<file path="src/rtl/cpu_clkctl.sv">
// cpu_clkctl: run-control scheduler issuing a single-cycle core clock enable
//
// Decides on which clk cycles the CPU core may advance. Four run modes:
// HALT (no enable), STEP (one enable per debounced button press), SLOW
// (enable every slow_div+1 cycles, LED-visible dlclk toggle) and FREE
// (enable every cycle). The core always runs on clk itself.
//
// Ports:
//   clk        in   system clock
//   rst_n      in   asynchronous active-low reset
//   mode       in   run mode from switches (00 HALT, 01 STEP, 10 SLOW, 11 FREE), asynchronous
//   step_btn   in   raw bouncing pushbutton, active-high, asynchronous
//   slow_div   in   SLOW period minus 1, sampled only when the divider reloads
//   cpu_en     out  registered core advance enable
//   dlclk      out  toggles on every enable pulse in SLOW/STEP, holds otherwise
//   run_state  out  current run state (HALT=0, STEP=1, SLOW=2, FREE=3)
//   cyc_cnt    out  count of enabled cycles, present only with CPU_CYCLE_COUNT_EN
//
// Optional feature macro: CPU_CYCLE_COUNT_EN adds the 32-bit cyc_cnt output.
module cpu_clkctl #(
    parameter int DEBOUNCE_CYC = 500000,
    parameter int DIV_W        = 28
) (
    input  logic             clk,
    input  logic             rst_n,
    input  logic [1:0]       mode,
    input  logic             step_btn,
    input  logic [DIV_W-1:0] slow_div,
    output logic             cpu_en,
    output logic             dlclk,
`ifdef CPU_CYCLE_COUNT_EN
    output logic [31:0]      cyc_cnt,
`endif
    output logic [1:0]       run_state
);
    localparam int CNT_W = $clog2(DEBOUNCE_CYC + 1);

    typedef enum logic [1:0] {HALT = 2'd0, STEP = 2'd1, SLOW = 2'd2, FREE = 2'd3} state_t;

    state_t             state, next_state;
    logic [1:0]         mode_s1, mode_s2;
    logic               btn_s1, btn_s2;
    logic [CNT_W-1:0]   db_cnt;
    logic               db_level, db_prev, db_rise;
    logic [DIV_W-1:0]   div, div_d;
    logic               en_d, dl_d;

    assign run_state = state;
    assign db_rise   = db_level & ~db_prev;

    always_ff @(posedge clk or negedge rst_n) begin
        if (!rst_n) begin
            mode_s1 <= '0;
            mode_s2 <= '0;
            btn_s1  <= 1'b0;
            btn_s2  <= 1'b0;
        end else begin
            mode_s1 <= mode;
            mode_s2 <= mode_s1;
            btn_s1  <= step_btn;
            btn_s2  <= btn_s1;
        end
    end

    // The counter runs only while the synchronized level disagrees with the
    // accepted one, so any bounce back to the accepted level restarts the wait.
    always_ff @(posedge clk or negedge rst_n) begin
        if (!rst_n) begin
            db_cnt   <= '0;
            db_level <= 1'b0;
            db_prev  <= 1'b0;
        end else begin
            db_prev <= db_level;
            if (btn_s2 == db_level) begin
                db_cnt <= '0;
            end else if (db_cnt == CNT_W'(DEBOUNCE_CYC - 1)) begin
                db_level <= btn_s2;
                db_cnt   <= '0;
            end else begin
                db_cnt <= db_cnt + 1'b1;
            end
        end
    end

    always_ff @(posedge clk or negedge rst_n) begin
        if (!rst_n) state <= HALT;
        else        state <= next_state;
    end

    always_comb begin
        next_state = state_t'(mode_s2);
    end

    // Enable and divider decisions look at the state being entered, so a
    // pulse never survives a departure from SLOW and a press coinciding with
    // STEP entry is honoured.
    always_comb begin
        en_d  = 1'b0;
        div_d = div;
        if (next_state == SLOW) begin
            if (state != SLOW) begin
                div_d = slow_div;
            end else if (div == '0) begin
                en_d  = 1'b1;
                div_d = slow_div;
            end else begin
                div_d = div - 1'b1;
            end
        end else if (next_state == FREE) begin
            en_d = 1'b1;
        end else if (next_state == STEP) begin
            en_d = db_rise;
        end
        dl_d = dlclk ^ (en_d && next_state != FREE);
    end

    always_ff @(posedge clk or negedge rst_n) begin
        if (!rst_n) begin
            cpu_en <= 1'b0;
            dlclk  <= 1'b0;
            div    <= '0;
        end else begin
            cpu_en <= en_d;
            dlclk  <= dl_d;
            div    <= div_d;
        end
    end

`ifdef CPU_CYCLE_COUNT_EN
    always_ff @(posedge clk or negedge rst_n) begin
        if (!rst_n)      cyc_cnt <= '0;
        else if (cpu_en) cyc_cnt <= cyc_cnt + 1'b1;
    end
`endif
endmodule
</file>
<file path="config.mk">
export PLATFORM = asap7
export DESIGN_NAME = cpu_clkctl
export DESIGN_NICKNAME = d
export VERILOG_FILES = /design/src/rtl/cpu_clkctl.sv
export SDC_FILE = /design/constraint.sdc
export NUM_CORES = 1
export LEC_CHECK = 0
export ABC_CLOCK_PERIOD_IN_PS = 470
export BUFFER_PORTS_ARGS = -buffer_cell BUFx2_ASAP7_75t_R
export CORE_UTILIZATION = 36
export CORNER = WC
export DETAILED_ROUTE_END_ITERATION = 8
export PLACE_DENSITY = 0.6
export SKIP_CTS_REPAIR_TIMING = 1
export SLEW_MARGIN = 30
export SYNTH_ARGS = -nofsm -noshare
export SYNTH_HDL_FRONTEND = slang
export SYNTH_SLANG_ARGS = --single-unit
export TNS_END_PERCENT = 10
</file>
<file path="constraint.sdc">
# times in ps, capacitances in fF
create_clock -name clk -period 470 [get_ports clk]
set_clock_uncertainty 15 [all_clocks]
set_input_delay 47 -clock clk [delete_from_list [all_inputs] [get_ports clk]]
set_output_delay 47 -clock clk [all_outputs]
set_load 3 [all_outputs]
</file>
<file path="asap7_excerpts/config.mk">
# Some lines of asap7/config.mk
# The design's config.mk overrides what is set with ?=.
export DONT_USE_CELLS          = *x1p*_ASAP7* *xp*_ASAP7*
export DONT_USE_CELLS          += SDF* ICG*
export IO_PLACER_H             ?= M4
export IO_PLACER_V             ?= M5
export MIN_ROUTING_LAYER       ?= M2
export MIN_CLK_ROUTING_LAYER   ?= M4
export MAX_ROUTING_LAYER       ?= M7
</file>
<file path="asap7_excerpts/tech.lef">
# Some lines of asap7/lef/asap7_tech_1x_201209.lef
LAYER M2
  TYPE ROUTING ;
  DIRECTION HORIZONTAL ;
  WIDTH 0.018 ;
  PITCH 0.045 0.036 ;
END M2
LAYER M3
  TYPE ROUTING ;
  DIRECTION VERTICAL ;
  PITCH 0.036 ;
  WIDTH 0.018 ;
END M3
LAYER M4
  TYPE ROUTING ;
  DIRECTION HORIZONTAL ;
  PITCH 0.048 ;
  WIDTH 0.024 ;
END M4
LAYER M5
  TYPE ROUTING ;
  DIRECTION VERTICAL ;
  PITCH 0.048 ;
  WIDTH 0.024 ;
END M5
LAYER M6
  TYPE ROUTING ;
  DIRECTION HORIZONTAL ;
  PITCH 0.064 ;
  WIDTH 0.032 ;
END M6
LAYER M7
  TYPE ROUTING ;
  DIRECTION VERTICAL ;
  PITCH 0.064 ;
  WIDTH 0.032 ;
  TYPE ROUTING ;
  DIRECTION VERTICAL ;
END M7
# Some lines of asap7/lef/asap7sc7p5t_28_R_1x_220121a.lef
SITE asap7sc7p5t
  CLASS CORE ;
  SIZE 0.054 BY 0.270 ;
END asap7sc7p5t
</file>
<file path="asap7_excerpts/setRC.tcl">
# Some lines of asap7/setRC.tcl
# Resistance in kohm and capacitance in fF, per um of wire. Final timing uses extracted values instead.
set_layer_rc -layer M2 -resistance 4.62311E-02 -capacitance 1.84542E-01
set_layer_rc -layer M3 -resistance 3.63251E-02 -capacitance 1.53955E-01
set_layer_rc -layer M4 -resistance 2.03083E-02 -capacitance 1.89434E-01
set_layer_rc -layer M5 -resistance 1.93005E-02 -capacitance 1.71593E-01
set_layer_rc -layer M6 -resistance 1.18619E-02 -capacitance 1.76146E-01
set_layer_rc -layer M7 -resistance 1.25311E-02 -capacitance 1.47030E-01
set_wire_rc -signal -resistance 3.23151E-02 -capacitance 1.73323E-01
set_wire_rc -clock -resistance 5.13971E-02 -capacitance 1.44549E-01
</file>
<file path="asap7_excerpts/cells.lib">
/* Parts of the Liberty data used for synthesis and timing (excerpt, values as in the source). It
   holds, for a selection of cell families, the type with the most total area after synthesis (run
   1). Some cells of the worst setup path after layout (run 1) are included. Some of that path's
   arcs have their delay table, with only the index points near the path's slews and loads. Of an
   arc's conditions, only those that set its delay on the path are kept. All files have the units
   and conditions of the first. Other cells, attributes and tables are omitted. */
/* asap7/lib/NLDM/asap7sc7p5t_INVBUF_RVT_SS_nldm_220122.lib.gz */
library (asap7sc7p5t_INVBUF_RVT_SS_nldm_211120) {
  delay_model : table_lookup;
  capacitive_load_unit (1,ff);
  leakage_power_unit : "1pW";
  time_unit : "1ps";
  voltage_unit : "1V";
  nom_temperature : 100;
  nom_voltage : 0.63;
  operating_conditions (PVT_0P63V_100C) {
    process : 1;
    temperature : 100;
    voltage : 0.63;
  }
  lu_table_template (delay_template_7x7_x1) {
    variable_1 : input_net_transition;
    variable_2 : total_output_net_capacitance;
  }
  cell (BUFx3_ASAP7_75t_R) {
    area : 0.08748;
    pin (Y) {
      direction : output;
      function : "A";
      timing () {
        related_pin : "A";
        timing_sense : positive_unate;
        timing_type : combinational;
        cell_fall (delay_template_7x7_x1) {
          index_1 ("20, 40, 80");
          index_2 ("2.88, 5.76, 11.52");
          values ( \
            "33.4763, 39.1304, 49.1311", \
            "40.4033, 46.0787, 56.0753", \
            "51.3206, 57.2445, 67.4644" \
          );
        }
      }
    }
    pin (A) {
      direction : input;
      capacitance : 0.587707;
    }
  }
}
/* asap7/lib/NLDM/asap7sc7p5t_OA_RVT_SS_nldm_211120.lib.gz */
library (asap7sc7p5t_OA_RVT_SS_nldm_211120) {
  lu_table_template (delay_template_7x7_x1) {
    variable_1 : input_net_transition;
    variable_2 : total_output_net_capacitance;
  }
  cell (OA211x2_ASAP7_75t_R) {
    area : 0.11664;
    pin (Y) {
      direction : output;
      function : "(A1 * B * C) + (A2 * B * C)";
      timing () {
        related_pin : "B";
        timing_sense : positive_unate;
        timing_type : combinational;
        when : "(A1 * A2 * C)";
        cell_fall (delay_template_7x7_x1) {
          index_1 ("10, 20, 40");
          index_2 ("1.44, 2.88, 5.76");
          values ( \
            "54.3689, 60.5942, 70.3764", \
            "57.5715, 63.7942, 73.5612", \
            "64.5959, 70.8144, 80.6286" \
          );
        }
      }
    }
    pin (A1) {
      direction : input;
      capacitance : 0.452518;
    }
    pin (A2) {
      direction : input;
      capacitance : 0.481403;
    }
    pin (B) {
      direction : input;
      capacitance : 0.364942;
    }
    pin (C) {
      direction : input;
      capacitance : 0.375156;
    }
  }
}
/* asap7/lib/NLDM/asap7sc7p5t_SEQ_RVT_SS_nldm_220123.lib */
library (asap7sc7p5t_SEQ_RVT_SS_nldm_220123) {
  lu_table_template (delay_template_7x7) {
    variable_1 : input_net_transition;
    variable_2 : total_output_net_capacitance;
  }
  cell (DFFASRHQNx1_ASAP7_75t_R) {
    area : 0.37908;
    leakage_power () {
      value : 4004.39;
    }
    pin (QN) {
      direction : output;
      function : "IQN";
      timing () {
        related_pin : "CLK";
        timing_sense : non_unate;
        timing_type : rising_edge;
        cell_rise (delay_template_7x7) {
          index_1 ("10, 20, 40");
          index_2 ("0.72, 1.44, 2.88");
          values ( \
            "77.2531, 85.3986, 98.8772", \
            "80.9714, 89.1247, 102.605", \
            "87.9139, 96.0466, 109.524" \
          );
        }
      }
    }
    pin (CLK) {
      direction : input;
      capacitance : 0.433982;
    }
    pin (D) {
      direction : input;
      capacitance : 0.527811;
    }
    pin (RESETN) {
      direction : input;
      capacitance : 0.704025;
    }
    pin (SETN) {
      direction : input;
      capacitance : 1.02641;
    }
    ff (IQN,IQNN) {
      clear : "!SETN";
      clocked_on : "CLK";
      next_state : "!D";
      preset : "!RESETN";
    }
  }
}
/* asap7/lib/NLDM/asap7sc7p5t_SIMPLE_RVT_SS_nldm_211120.lib.gz */
library (asap7sc7p5t_SIMPLE_RVT_SS_nldm_211120) {
  lu_table_template (delay_template_7x7_x1) {
    variable_1 : input_net_transition;
    variable_2 : total_output_net_capacitance;
  }
  cell (AND2x6_ASAP7_75t_R) {
    area : 0.17496;
    pin (Y) {
      direction : output;
      function : "(A * B)";
      timing () {
        related_pin : "B";
        timing_sense : positive_unate;
        timing_type : combinational;
        cell_fall (delay_template_7x7_x1) {
          index_1 ("20, 40, 80");
          index_2 ("5.76, 11.52");
          values ( \
            "40.2615, 46.51", \
            "47.6826, 53.9224", \
            "60.5467, 66.9979" \
          );
        }
      }
    }
    pin (A) {
      direction : input;
      capacitance : 0.952092;
    }
    pin (B) {
      direction : input;
      capacitance : 0.914544;
    }
  }
  cell (AND3x1_ASAP7_75t_R) {
    area : 0.08748;
    leakage_power () {
      value : 1507.8;
    }
    pin (Y) {
      direction : output;
      function : "(A * B * C)";
    }
    pin (A) {
      direction : input;
      capacitance : 0.548668;
    }
    pin (B) {
      direction : input;
      capacitance : 0.511133;
    }
    pin (C) {
      direction : input;
      capacitance : 0.510343;
    }
  }
  cell (NAND2x1_ASAP7_75t_R) {
    area : 0.08748;
    leakage_power () {
      value : 1019.9;
    }
    pin (Y) {
      direction : output;
      function : "(!A) + (!B)";
      timing () {
        related_pin : "A";
        timing_sense : negative_unate;
        timing_type : combinational;
        cell_fall (delay_template_7x7_x1) {
          index_1 ("10, 20, 40");
          index_2 ("0.72, 1.44");
          values ( \
            "12.0322, 15.2586", \
            "14.6827, 18.1063", \
            "18.3263, 22.4295" \
          );
        }
      }
    }
    pin (A) {
      direction : input;
      capacitance : 0.924899;
    }
    pin (B) {
      direction : input;
      capacitance : 0.924444;
    }
  }
  cell (OR3x1_ASAP7_75t_R) {
    area : 0.08748;
    leakage_power () {
      value : 1201.74;
    }
    pin (Y) {
      direction : output;
      function : "(A) + (B) + (C)";
    }
    pin (A) {
      direction : input;
      capacitance : 0.549179;
    }
    pin (B) {
      direction : input;
      capacitance : 0.510903;
    }
    pin (C) {
      direction : input;
      capacitance : 0.511424;
    }
  }
  cell (OR5x1_ASAP7_75t_R) {
    area : 0.11664;
    pin (Y) {
      direction : output;
      function : "(A) + (B) + (C) + (D) + (E)";
      timing () {
        related_pin : "D";
        timing_sense : positive_unate;
        timing_type : combinational;
        cell_fall (delay_template_7x7_x1) {
          index_1 ("10, 20, 40");
          index_2 ("2.88, 5.76");
          values ( \
            "88.9359, 107.023", \
            "90.896, 108.955", \
            "94.1743, 112.245" \
          );
        }
      }
    }
    pin (A) {
      direction : input;
      capacitance : 0.483058;
    }
    pin (B) {
      direction : input;
      capacitance : 0.434739;
    }
    pin (C) {
      direction : input;
      capacitance : 0.433194;
    }
    pin (D) {
      direction : input;
      capacitance : 0.434474;
    }
    pin (E) {
      direction : input;
      capacitance : 0.47167;
    }
  }
}
</file>
# --- Word level (Yosys, flattened, before mapping) ---
# Cells that the tools add are included.
classes:
  n_bitwise: 4
  multipliers: 0
  addsub: 2
  magnitude_cmp: 0
  eq_ne: 7
  mux: 9
  n_shift: 0
  div: 0
  reduce_logical: 3
ops:
  columns: ["cell", "n"]
  rows:
  - ["$mux W28", 2]
  - ["$mux W19", 2]
  - ["$logic_not A28 Y1", 1]
  - ["$sub A28 B1 Y28 const B", 1]
  - ["$add A19 B1 Y19 const B", 1]
  - ["$eq A19 B19 Y1 const B", 1]
  - ["$mux W1", 5]
  - ["$eq A2 B2 Y1 const B", 2]
  - ["$ne A2 B2 Y1 const B", 2]
  - ["$eq A2 B1 Y1 const B", 1]
  - ["$not A1 Y1", 2]
  - ["$reduce_and A2 Y1", 1]
  - ["$and A1 B1 Y1", 1]
  - ["$eq A1 B1 Y1", 1]
  - ["$logic_and A1 B1 Y1", 1]
  - ["$xor A1 B1 Y1", 1]
word_totals:
  latchBits: 0
  output_inout_bits: 4
  memories: 0
  rom_bits: 0
  ram_bits: 0
  in_bits: 33
  reg_bits: 59
  wordCells: 36

# --- Logic depth before layout (Yosys ltp) ---
# Gate-level depths: netlist (run 1).
depth:
  word_depth: 7
  mapped_depth: 10
  depth_no_buf: 6

# --- Least setup slack after synthesis (run 1) ---
# Ideal clock, no wire load.
synth_path:
  path_kind: "flip-flop to flip-flop"
  from: "reg db_cnt[0]"
  to: "reg db_cnt[18]"
  setup_slack_ps: -60.8
  setup_ps: 33.6
  n_path_buf: 1
  synth_period_minus_slack_ps: 530.8
  required_time_ps: 421.4
  path_stages_with_launch: 8
  arrival_time_ps: 482.2
  cell_sequence: "DFFASRHQNx1 > OR5x1 > BUFx3 > OR3x1 > OR5x1 > OR3x1 > XNOR2x1 > AND2x4"
synth_via:
  elab_chain_len: 3
  word_cells_on_any_way: 4
  classes_between: "add/sub: 1; eq/ne: 1; mux: 2"
synth_rtl:
  columns: ["item", "line", "source"]
  rows:
  - ["start: declaration", "43", "logic [CNT_W-1:0] db_cnt;"]
  - ["start signal: assignment", "80", "db_cnt <= db_cnt + 1'b1;"]
  - ["$add A19 B1 Y19 or $eq A19 B19 Y1 (tied branches)", "80, 76", null]
  - ["$mux W19 (*)", "76", "end else if (db_cnt == CNT_W'(DEBOUNCE_CYC - 1)) begin"]
  - ["$mux W19 (*)", "74", "if (btn_s2 == db_level) begin"]
# Mark *: on every way between the ends. The rest lies on a longest branch, timed or not.
# A chain may end at the register's enable or synchronous reset.

# --- Final worst setup path (run 1) ---
layout_path:
  from: "reg div[23]"
  to: "reg div[7]"
layout_via:
  elab_chain_len: 3
layout_rtl:
  columns: ["item", "line", "source"]
  rows:
  - ["start: declaration", "45", "logic [DIV_W-1:0] div, div_d;"]
  - ["start signal: assignment", "125", "div <= div_d;"]
  - ["$logic_not A28 Y1", "103", "end else if (div == '0) begin"]
  - ["$mux W28", "103", null]
  - ["$mux W28", "101", "if (state != SLOW) begin"]
# Every way passes these cells.

# --- Use of the excerpt's cells after synthesis (run 1) ---
synth_cells_by_type:
  columns: ["cell", "n", "total_area_um2"]
  rows:
  - ["DFFASRHQNx1", 59, 22.366]
  - ["AND3x1", 42, 3.674]
  - ["NAND2x1", 30, 2.624]
  - ["OR3x1", 23, 2.012]
  - ["BUFx3", 11, 0.962]
  - ["OA211x2", 5, 0.583]
  - ["OR5x1", 4, 0.467]
  - ["other types (25)", 180, 17.190]
  - ["total", 354, 49.878]

# --- Slew, load and delay along the final worst setup path (run 1) ---
# Loads are pin plus wire capacitance. Wire resistance can move a delay away from a plain table lookup.
layout_launch:
  path_kind: "flip-flop to flip-flop"
  launch_clk_at_ps: 90.1
layout_arcs:
  columns: ["cell", "pins", "edges", "input_wire_delay_ps", "input_slew_ps", "load_fF", "cell_delay_ps", "t_out_ps"]
  rows:
  - ["DFFASRHQNx1", "CLK->QN", "rise->rise", 0.0, 30.3, 1.88, 96.7, 186.8]
  - ["AND4x1", "C->Y", "rise->rise", 0.3, 48.6, 1.83, 60.7, 247.8]
  - ["NAND2x1", "A->Y", "rise->fall", 0.2, 38.9, 0.62, 17.6, 265.6]
  - ["OR5x1", "D->Y", "fall->fall", 0.1, 16.3, 3.35, 93.0, 358.6]
  - ["BUFx3", "A->Y", "fall->fall", 0.4, 54.9, 3.68, 46.0, 405.0]
  - ["AND2x6", "B->Y", "fall->fall", 0.2, 21.3, 4.89, 39.6, 444.8]
  - ["OR3x1", "C->Y", "fall->fall", 0.7, 21.0, 0.55, 45.1, 490.7]
  - ["OA211x2", "B->Y", "fall->fall", 0.1, 18.2, 0.57, 53.2, 543.9]
layout_capture:
  arrival_time_ps: 544.0
  required_time_ps: 539.6
  setup_slack_ps: -4.4

==> results of run 1 <==
## stage by stage
| stage | worst slack [ps] | hold slack [ps] | setup TNS, ps | total power, W |
|---|---|---|---|---|
| floorplan | -47.5 | 3.75 | -834 | 0.000161 |
| global placement | -6.16 | 38.8 | -23.3 | 0.000182 |
| detailed placement | -12.2 | 39.0 | -53.0 | 0.000182 |
| CTS | -17.0 | -64.1 | -157 | 0.000272 |
| global route | -10.5 | 0.100 | -103 | 0.000289 |
| finish | -4.40 | 4.51 | -9.58 | 0.000278 |
## cells in the mapped netlist
master / instances
XNOR2x1: 1
OR5x1: 4
OA22x2: 1
OR2x2: 9
AND2x2: 11
BUFx3: 11
DFFASRHQNx1: 59
AOI22x1: 5
TIEHIx1: 1
NAND2x1: 30
XNOR2x2: 4
OA211x2: 5
AO22x1: 1
NAND3x1: 1
AO21x1: 15
AO32x1: 9
BUFx12f: 1
OR4x1: 5
OR3x1: 23
OAI22x1: 6
AOI21x1: 8
OAI21x1: 8
AND2x4: 2
OA21x2: 17
AND5x1: 5
BUFx6f: 1
XOR2x2: 2
BUFx2: 15
AND4x1: 15
AND3x1: 42
NOR2x1: 5
INVx1: 32
## cell families (layout without fill, tap and decap cells)
kind of cell	after synthesis	count (layout)	share of synthesized area, %
buffers and inverters	60	207	7.75
AO/OA/AOI/OAI	75	75	16.9
other	1	59	0.0877
XOR/XNOR	7	7	2.28
AND/OR/NAND/NOR	152	154	28.1
flip-flops	59	59	44.8
## state kept, by name (all words and copies together) (netlist names)
signal,count
btn_s1,1
btn_s2,1
cpu_en,1
db_cnt,19
db_level,1
db_prev,1
div,28
dlclk,1
mode_s1,2
mode_s2,2
run_state,2
## layout make-up
class,count,area [um2]
sequential,59,22.4
tap,86,2.51
multi-input combinational,236,24.3
tie,59,2.58
timing repair buffer,159,12.6
fill,731,68.5
inverter,32,1.40
clock inverter,3,0.248
clock buffer,13,1.52
## critical path, cell delays in order (launching register included)
cell and delay, ps:
DFFASRHQNx1 97, AND4x1 61, NAND2x1 18, OR5x1 93, BUFx3 46, AND2x6 40, OR3x1 45, OA211x2 53
## metal layers
layer	track usage [%]	share of wire, %
M4	2.67	8.1
M7	0	0
M6	0	0
M3	15.6	53
M2	14.2	36
M5	2.36	2.3
## path summary, 6_finish.rpt
| check | startpoint | to | slack [ps] | depth (start not counted) |
|---|---|---|---|---|
| max reg2reg | div[23] | div[7] | -4 | 7 |
| min in group asynchronous | rst_n | db_cnt[9] | 6 | 4 |
| max | div[23] | div[7] | -4 | 7 |
| min | slow_div[18] | div[18] | 5 | 3 |
| min reg2reg | mode_s1[0] | mode_s2[0] | 52 | 1 |
| max in group asynchronous | rst_n | db_cnt[8] | 363 | 5 |
## power by group
group	switching, W	internal (W)
registers	0.00000653	0.000100
clock network	0.0000429	0.0000475
logic	0.0000398	0.0000407
total	0.0000893	0.000188
==> results.ini, run 1 <==
[floorplan]
fp.dieH_um = 13.8
die_area_um2 = 190
io_pins = 37
die-width_um = 13.8
start_util_pct = 36.7
placementRows = 43
core-area_um2 = 136

[power_and_ir_drop]
p_leak_nw = 698
peakVddDrop_mv = 1.69
powerDensity_mw_per_mm2 = 4120

[run_status]
status = finished, violations left
violations = setup timing

[timing]
worst_pin_slew_ps = 208
post-route-min-period_ps = 474
rsz0062_at_grt = true
hold_viol = 0
setup_slack_ps = -4.40
fin_crit_sh_pct = 101
setup_viol = 5
timing.fmax_ghz = 2.11
finalMaxSlewViolations = 0
slew_headroom_pct = 35.1

[setup_path]
end_kind = register
start_kind = register
arrival_ps = 544
crit_fanout = 5
worstPathRequired_ps = 540
critPathKind = register to register

[global_routing]
grt_pass1_wl_um = 1740
overflow = 0
grt_max_degree = 44
grt_pass1_vias = 3782
grt_usage_pct = 7.18

[detailed_routing]
dr_wl_m4_um = 93
antenna_left = 0
drtIter0Drc = 115
wl_per_cell_um = 1.77
routed_wl_um = 1150
wl_m2_um = 413
wl_m3_um = 612
via_per_inst = 6.32
num_vias = 4091
drcViolationCount = 0
first_pass_iters = 4

[final_layout]
stdcell_count = 647
fin_area_um2 = 67.5
final_cell_mix = BUFx2 (136), DFFASRHQNx1 (59), TIEHIx1 (59), AND3x1 (42), INVx1 (32)
nets = 589
drive_gt1_share_pct = 41.5
post-route-util_pct = 49.6
syn2layout_area_growth_pct = 35.4
n_antenna_cell = 0
final_common_cell = BUFx2

[placement]
place_inst = 583
gp_congestion = 0.555
port_buffers = 36
dpl_cell_area_um2 = 61.3
dp.final_hpwl_um = 800

[logic_synthesis]
syn_area_um2 = 49.9
seq_area_frac_synth_pct = 44.8
synthCells = 354
ys_types = 32
synth_top_cell_area_share_pct = 44.8
yosys.area.top_type = DFFASRHQNx1
ys_ff_latch = 59
avgSynthCellArea_um2 = 0.141
yosysWarnings = 1
yosys-top-cells-area = DFFASRHQNx1 (45%), AND3x1 (7.4%), NAND2x1 (5.3%)

[clocking]
cts_tree = done
htree_levels = 3
cts.path.max_buffers = 2
cts_sinks = 59
clk_pin_slew_ps = 32
cts_buffers = 9
cts-root-buf = BUFx4
clk_latency_ps = 91

[flow_run]
maxCapViolations = 0

[worst_hold_path]
hold_class = input port to register

No activity file was read; power rests on OpenSTA's default activity.
==> inputs of run 2 (changes only) <==
Settings changed: SETUP_SLACK_MARGIN set to 20.0.
==> run 2 against run 1 <==
  * The run still ends with setup timing unresolved
  * Maximum frequency decreased by 0.19%
  * Global-route usage is the same
  * Clock power is essentially flat
  * Core utilization about the same
==> results.ini, run 2 (synthesis results as in run 1) <==
[setup_path]
start_kind = register
worstPathRequired_ps = 540  ; about the same
cp.depth = 7  ; unchanged
cpMaxStageDelayCell = DFFASRHQNx1
critPathMaxStageDelay_ps = 96  ; about the same
r2r_end = div[7]
worstRegToRegCells = 7  ; unchanged
r2r-start = div[23]
path_cells = AND4x1, NAND2x1, OR5x1, BUFx3, AND2x6, OR3x1, OA211x2
arrival_ps = 545  ; about the same
r2r_slack_ps = -5  ; about the same
critPathKind = register to register
crit_fanout = 5  ; unchanged
end_kind = register
critical_path.startpoint = div[23]
path_delay_family = simple AND/OR/NAND/NOR gates
worst-path-buf-inv = 1  ; unchanged

[placement]
dp_slack_ps = -12.2  ; unchanged
dpl_cell_area_um2 = 61.3  ; unchanged
port_buffers = 36  ; unchanged
dp.final_hpwl_um = 800  ; unchanged
gp_congestion = 0.555  ; unchanged
place_inst = 583  ; unchanged

[timing]
finalMaxSlewViolations = 0  ; unchanged
slew_headroom_pct = 34.7  ; -0.42 points
worst_pin_slew_ps = 209  ; +1.34 ps
setup_slack_ps = -5.29  ; -0.887 ps
setup_viol = 6  ; +1
hold_viol = 0  ; unchanged
fin_crit_sh_pct = 101  ; +0.19 points
whs_ps = 4.38  ; -0.131 ps
post-route-min-period_ps = 475  ; +0.887 ps
rsz0062_at_grt = true
timing.fmax_ghz = 2.10  ; -0.19%

[global_routing]
grt_max_degree = 44  ; unchanged
overflow = 0  ; unchanged
grt_pass1_wl_um = 1740  ; unchanged
grt_usage_pct = 7.18  ; unchanged
grt_pass1_vias = 3782  ; unchanged

[detailed_routing]
drtIter0Drc = 87  ; -24%
wl_m3_um = 623  ; +1.8%
wl_m2_um = 417  ; +0.97%
routed_wl_um = 1160  ; +0.87%
via_per_inst = 6.49  ; +2.7%
first_pass_iters = 4  ; unchanged
wl_per_cell_um = 1.79  ; +0.87%
antenna_left = 0  ; unchanged
dr_wl_m4_um = 86  ; -7.5%
drcViolationCount = 0  ; unchanged
num_vias = 4202  ; +2.7%

[final_layout]
fin_area_um2 = 67.6  ; about the same
top_register = div
syn2layout_area_growth_pct = 35.5  ; about the same
final_common_cell = BUFx2
final_cell_mix = BUFx2 (134), DFFASRHQNx1 (59), TIEHIx1 (59), AND3x1 (41), INVx1 (32)
nets = 589  ; unchanged
stdcell_count = 647  ; unchanged
n_antenna_cell = 0  ; unchanged
drive_gt1_share_pct = 41.7  ; +0.18 points
reg.largest.list = div: 28 flops, db_cnt: 19 flops
n_fill_cell = 735  ; +0.55%
largest_register_ffs = 28  ; unchanged

[floorplan]
start_util_pct = 36.7  ; unchanged
core-area_um2 = 136  ; unchanged
die-width_um = 13.8  ; unchanged
fp.dieH_um = 13.8  ; unchanged
placementRows = 43  ; unchanged
io_pins = 37  ; unchanged
die_area_um2 = 190  ; unchanged

[clocking]
cts_sinks = 59  ; unchanged
clk_latency_ps = 91  ; about the same
clk_pin_slew_ps = 32  ; about the same
htree_levels = 3  ; unchanged
cts.path.max_buffers = 2  ; unchanged
cts_buffers = 9  ; unchanged
cts-root-buf = BUFx4
cts_tree = done

[power_and_ir_drop]
powerDensity_mw_per_mm2 = 4130  ; about the same
p_leak_nw = 700  ; +0.36%
peakVddDrop_mv = 1.69  ; +0.14%

[worst_hold_path]
min_path_cells = 3  ; unchanged
hold_path.startpoint = slow_div[18]
hold_class = input port to register
hold_path_end = div[18]

[run_status]
status = finished, violations left
violations = setup timing

[flow_run]
maxCapViolations = 0  ; unchanged

run 2: area by class of cell:
type,count,area [um2],share of cell area [%]
Tap cell,86,2.51,3.71
Timing Repair Buffer,159,12.6,18.7
Inverter,32,1.40,2.07
Sequential cell,59,22.4,33.1
Tie cell,59,2.58,3.82
Clock buffer,13,1.52,2.24
Multi-Input combinational cell,236,24.3,36.0
Clock inverter,3,0.248,0.367
run 2: where the power goes:
part           switching, W   total, W  internal, W  leakage [nW]
logic             0.0000400  0.0000814    0.0000408           540
registers        0.00000654   0.000107     0.000100           131
clock network     0.0000431  0.0000906    0.0000475          29.6
run 2: worst max-delay path by stage:
stage / endpoint / slack [ps]
after global routing: div[22] / -10
after global placement: div[6] / -6
after floorplan: db_cnt[18] / -47
final: div[7] / -5
after detailed placement: div[5] / -12
after CTS: div[5] / -17
run 2: tightest hold or removal path: stages:
cell    delay [ps]
BUFx2           23
OR3x1           40
AND4x1          26
run 2: routing by layer:
layer	track usage, %	part of all wire, %	vias up
M7	0	0	-
M6	0	0	0
M5	2.36	2.4	0
M4	2.67	7.4	37
M3	15.6	54	207
M2	14.2	36	2365
M1	-	-	1593
run 2: through the flow:
stage	power, W	TNS, ps	util [%]
2_1_floorplan	0.000161	-834	-
3_3_place_gp	0.000182	-23.3	45.0
3_5_place_dp	0.000182	-53.0	45.0
4_1_cts	0.000272	-157	46.3
5_1_grt	0.000289	-101	49.7
6_report	0.000279	-9.69	49.7
==> inputs of run 3 (changes only) <==
Settings changed: BUFFER_PORTS_ARGS -buffer_cell BUFx2_ASAP7_75t_R to -buffer_cell BUFx4_ASAP7_75t_R.
==> run 3 against run 2 <==
  * The run still ends with setup timing unresolved
  * Clock power shrank 2%
  * Clock-buffer cell count shrank 2
  * Power shrank 0.45%
  * Largest cell class unchanged
==> results.ini, run 3 (synthesis results as in run 1) <==
[global_routing]
overflow = 0  ; unchanged
grt_pass1_wl_um = 1760  ; +1.2%
grt_pass1_vias = 3759  ; -0.61%
grt_max_degree = 60  ; +36%
grt_usage_pct = 7.23  ; +0.054 points

[timing]
timing.fmax_ghz = 2.11  ; +0.25%
whs_ps = 3.88  ; -0.503 ps
post-route-min-period_ps = 474  ; -1.18 ps
hold_viol = 0  ; unchanged
rsz0062_at_grt = true
worst_pin_slew_ps = 211  ; +1.79 ps
finalMaxSlewViolations = 0  ; unchanged
slew_headroom_pct = 34.2  ; -0.56 points
setup_viol = 6  ; unchanged
setup_slack_ps = -4.11  ; +1.18 ps
fin_crit_sh_pct = 101  ; -0.25 points

[detailed_routing]
antenna_left = 0  ; unchanged
wl_per_cell_um = 1.79  ; about the same
routed_wl_um = 1120  ; -2.8%
drcViolationCount = 0  ; unchanged
wl_m2_um = 417  ; unchanged
first_pass_iters = 4  ; unchanged
wl_m3_um = 590  ; -5.3%
dr_wl_m4_um = 83  ; -3.5%
via_per_inst = 6.41  ; -1.3%
drtIter0Drc = 79  ; -9.2%
num_vias = 4033  ; -4.0%

[setup_path]
arrival_ps = 544  ; about the same
critPathKind = register to register
crit_fanout = 5  ; unchanged
r2r_slack_ps = -4  ; about the same
r2r_end = div[0]
worstPathRequired_ps = 540  ; about the same
end_kind = register
worstRegToRegCells = 7  ; unchanged
r2r-start = div[11]
start_kind = register

[clocking]
cts_sinks = 59  ; unchanged
cts_tree = done
cts.path.max_buffers = 2  ; unchanged
clk_latency_ps = 92  ; about the same
cts_buffers = 9  ; unchanged
clk_pin_slew_ps = 32  ; about the same
htree_levels = 3  ; unchanged
cts-root-buf = BUFx4

[final_layout]
top_register = div
final_cell_mix = BUFx2 (83), DFFASRHQNx1 (59), TIEHIx1 (59), BUFx4 (45), AND3x1 (41)
reg.largest.list = div: 28 flops, db_cnt: 19 flops
largest_register_ffs = 28  ; unchanged
final_common_cell = BUFx2
nets = 571  ; -3.1%
syn2layout_area_growth_pct = 34.6
drive_gt1_share_pct = 39.4  ; -2.3 points
n_fill_cell = 742  ; +0.95%
n_antenna_cell = 0  ; unchanged
post-route-util_pct = 49.3  ; -0.33 points
stdcell_count = 629  ; -2.8%

[flow_run]
maxCapViolations = 0  ; unchanged

[placement]
gp_congestion = 0.554  ; -0.14%
place_inst = 582  ; -0.17%
dp.final_hpwl_um = 800  ; about the same
dp_slack_ps = -10.2  ; +2.01 ps
port_buffers = 36  ; unchanged

[power_and_ir_drop]
peakVddDrop_mv = 1.82  ; +7.6%
p_leak_nw = 708  ; +1.1%
power_w = 0.000277  ; -0.45%
powerDensity_mw_per_mm2 = 4130  ; +0.22%

[run_status]
violations = setup timing
status = finished, violations left

[floorplan]
core-area_um2 = 136  ; unchanged
io_pins = 37  ; unchanged
fp.dieH_um = 13.8  ; unchanged
start_util_pct = 36.7  ; unchanged
die_area_um2 = 190  ; unchanged
placementRows = 43  ; unchanged
die-width_um = 13.8  ; unchanged

[worst_hold_path]
min_path_cells = 4  ; +1
hold_path_end = div[12]
hold_class = input port to register
hold_path.startpoint = slow_div[12]

## run 3: routing by layer
layer	part of all wire, %	global-route usage [%]	vias up
M7	0	0	-
M6	0	0	0
M5	2.9	2.27	0
M4	7.4	2.73	31
M3	52	15.4	210
M2	37	14.8	2233
M1	-	-	1559
## run 3: final cells by class
type | count | area (um2) | share of cell area [%]
Multi-Input combinational cell | 236 | 24.1 | 36.0
Sequential cell | 59 | 22.4 | 33.3
Timing Repair Buffer | 141 | 12.4 | 18.5
Tie cell | 59 | 2.58 | 3.85
Tap cell | 86 | 2.51 | 3.74
Inverter | 32 | 1.40 | 2.09
Clock buffer | 11 | 1.27 | 1.89
Clock inverter | 5 | 0.437 | 0.652
## run 3: power by group
part           leakage [nW]  total [W]  switching, W  internal [W]
clock                  28.5  0.0000890     0.0000467     0.0000423
sequential              131   0.000107    0.00000659      0.000100
combinational           549  0.0000817     0.0000392     0.0000420
## run 3: worst max-delay path by stage
| stage | startpoint | endpoint | cells past startpoint |
|---|---|---|---|
| detailed placement | div[22] | div[6] | 8 |
| finish | div[11] | div[0] | 7 |
| CTS | div[22] | div[6] | 8 |
| global placement | div[22] | div[6] | 8 |
| floorplan | db_cnt[1] | db_cnt[18] | 7 |
| global route | div[0] | div[22] | 7 |
## run 3: worst max-delay path, cell delays in order (launching register included)
cell and delay [ps]:
DFFASRHQNx1 93, AND4x1 62, NAND2x1 18, OR5x1 90
BUFx3 46, AND2x6 40, OR3x1 46, OA211x2 56
## run 3: stage by stage
step / setup TNS, ps / area [um2]
after CTS: -157 / 63.9
after floorplan: -834 / 52.6
after global routing: -119 / 67.1
after global placement: -40.9 / 62.2
after detailed placement: -66.4 / 62.2
final: -11.9 / 67.1
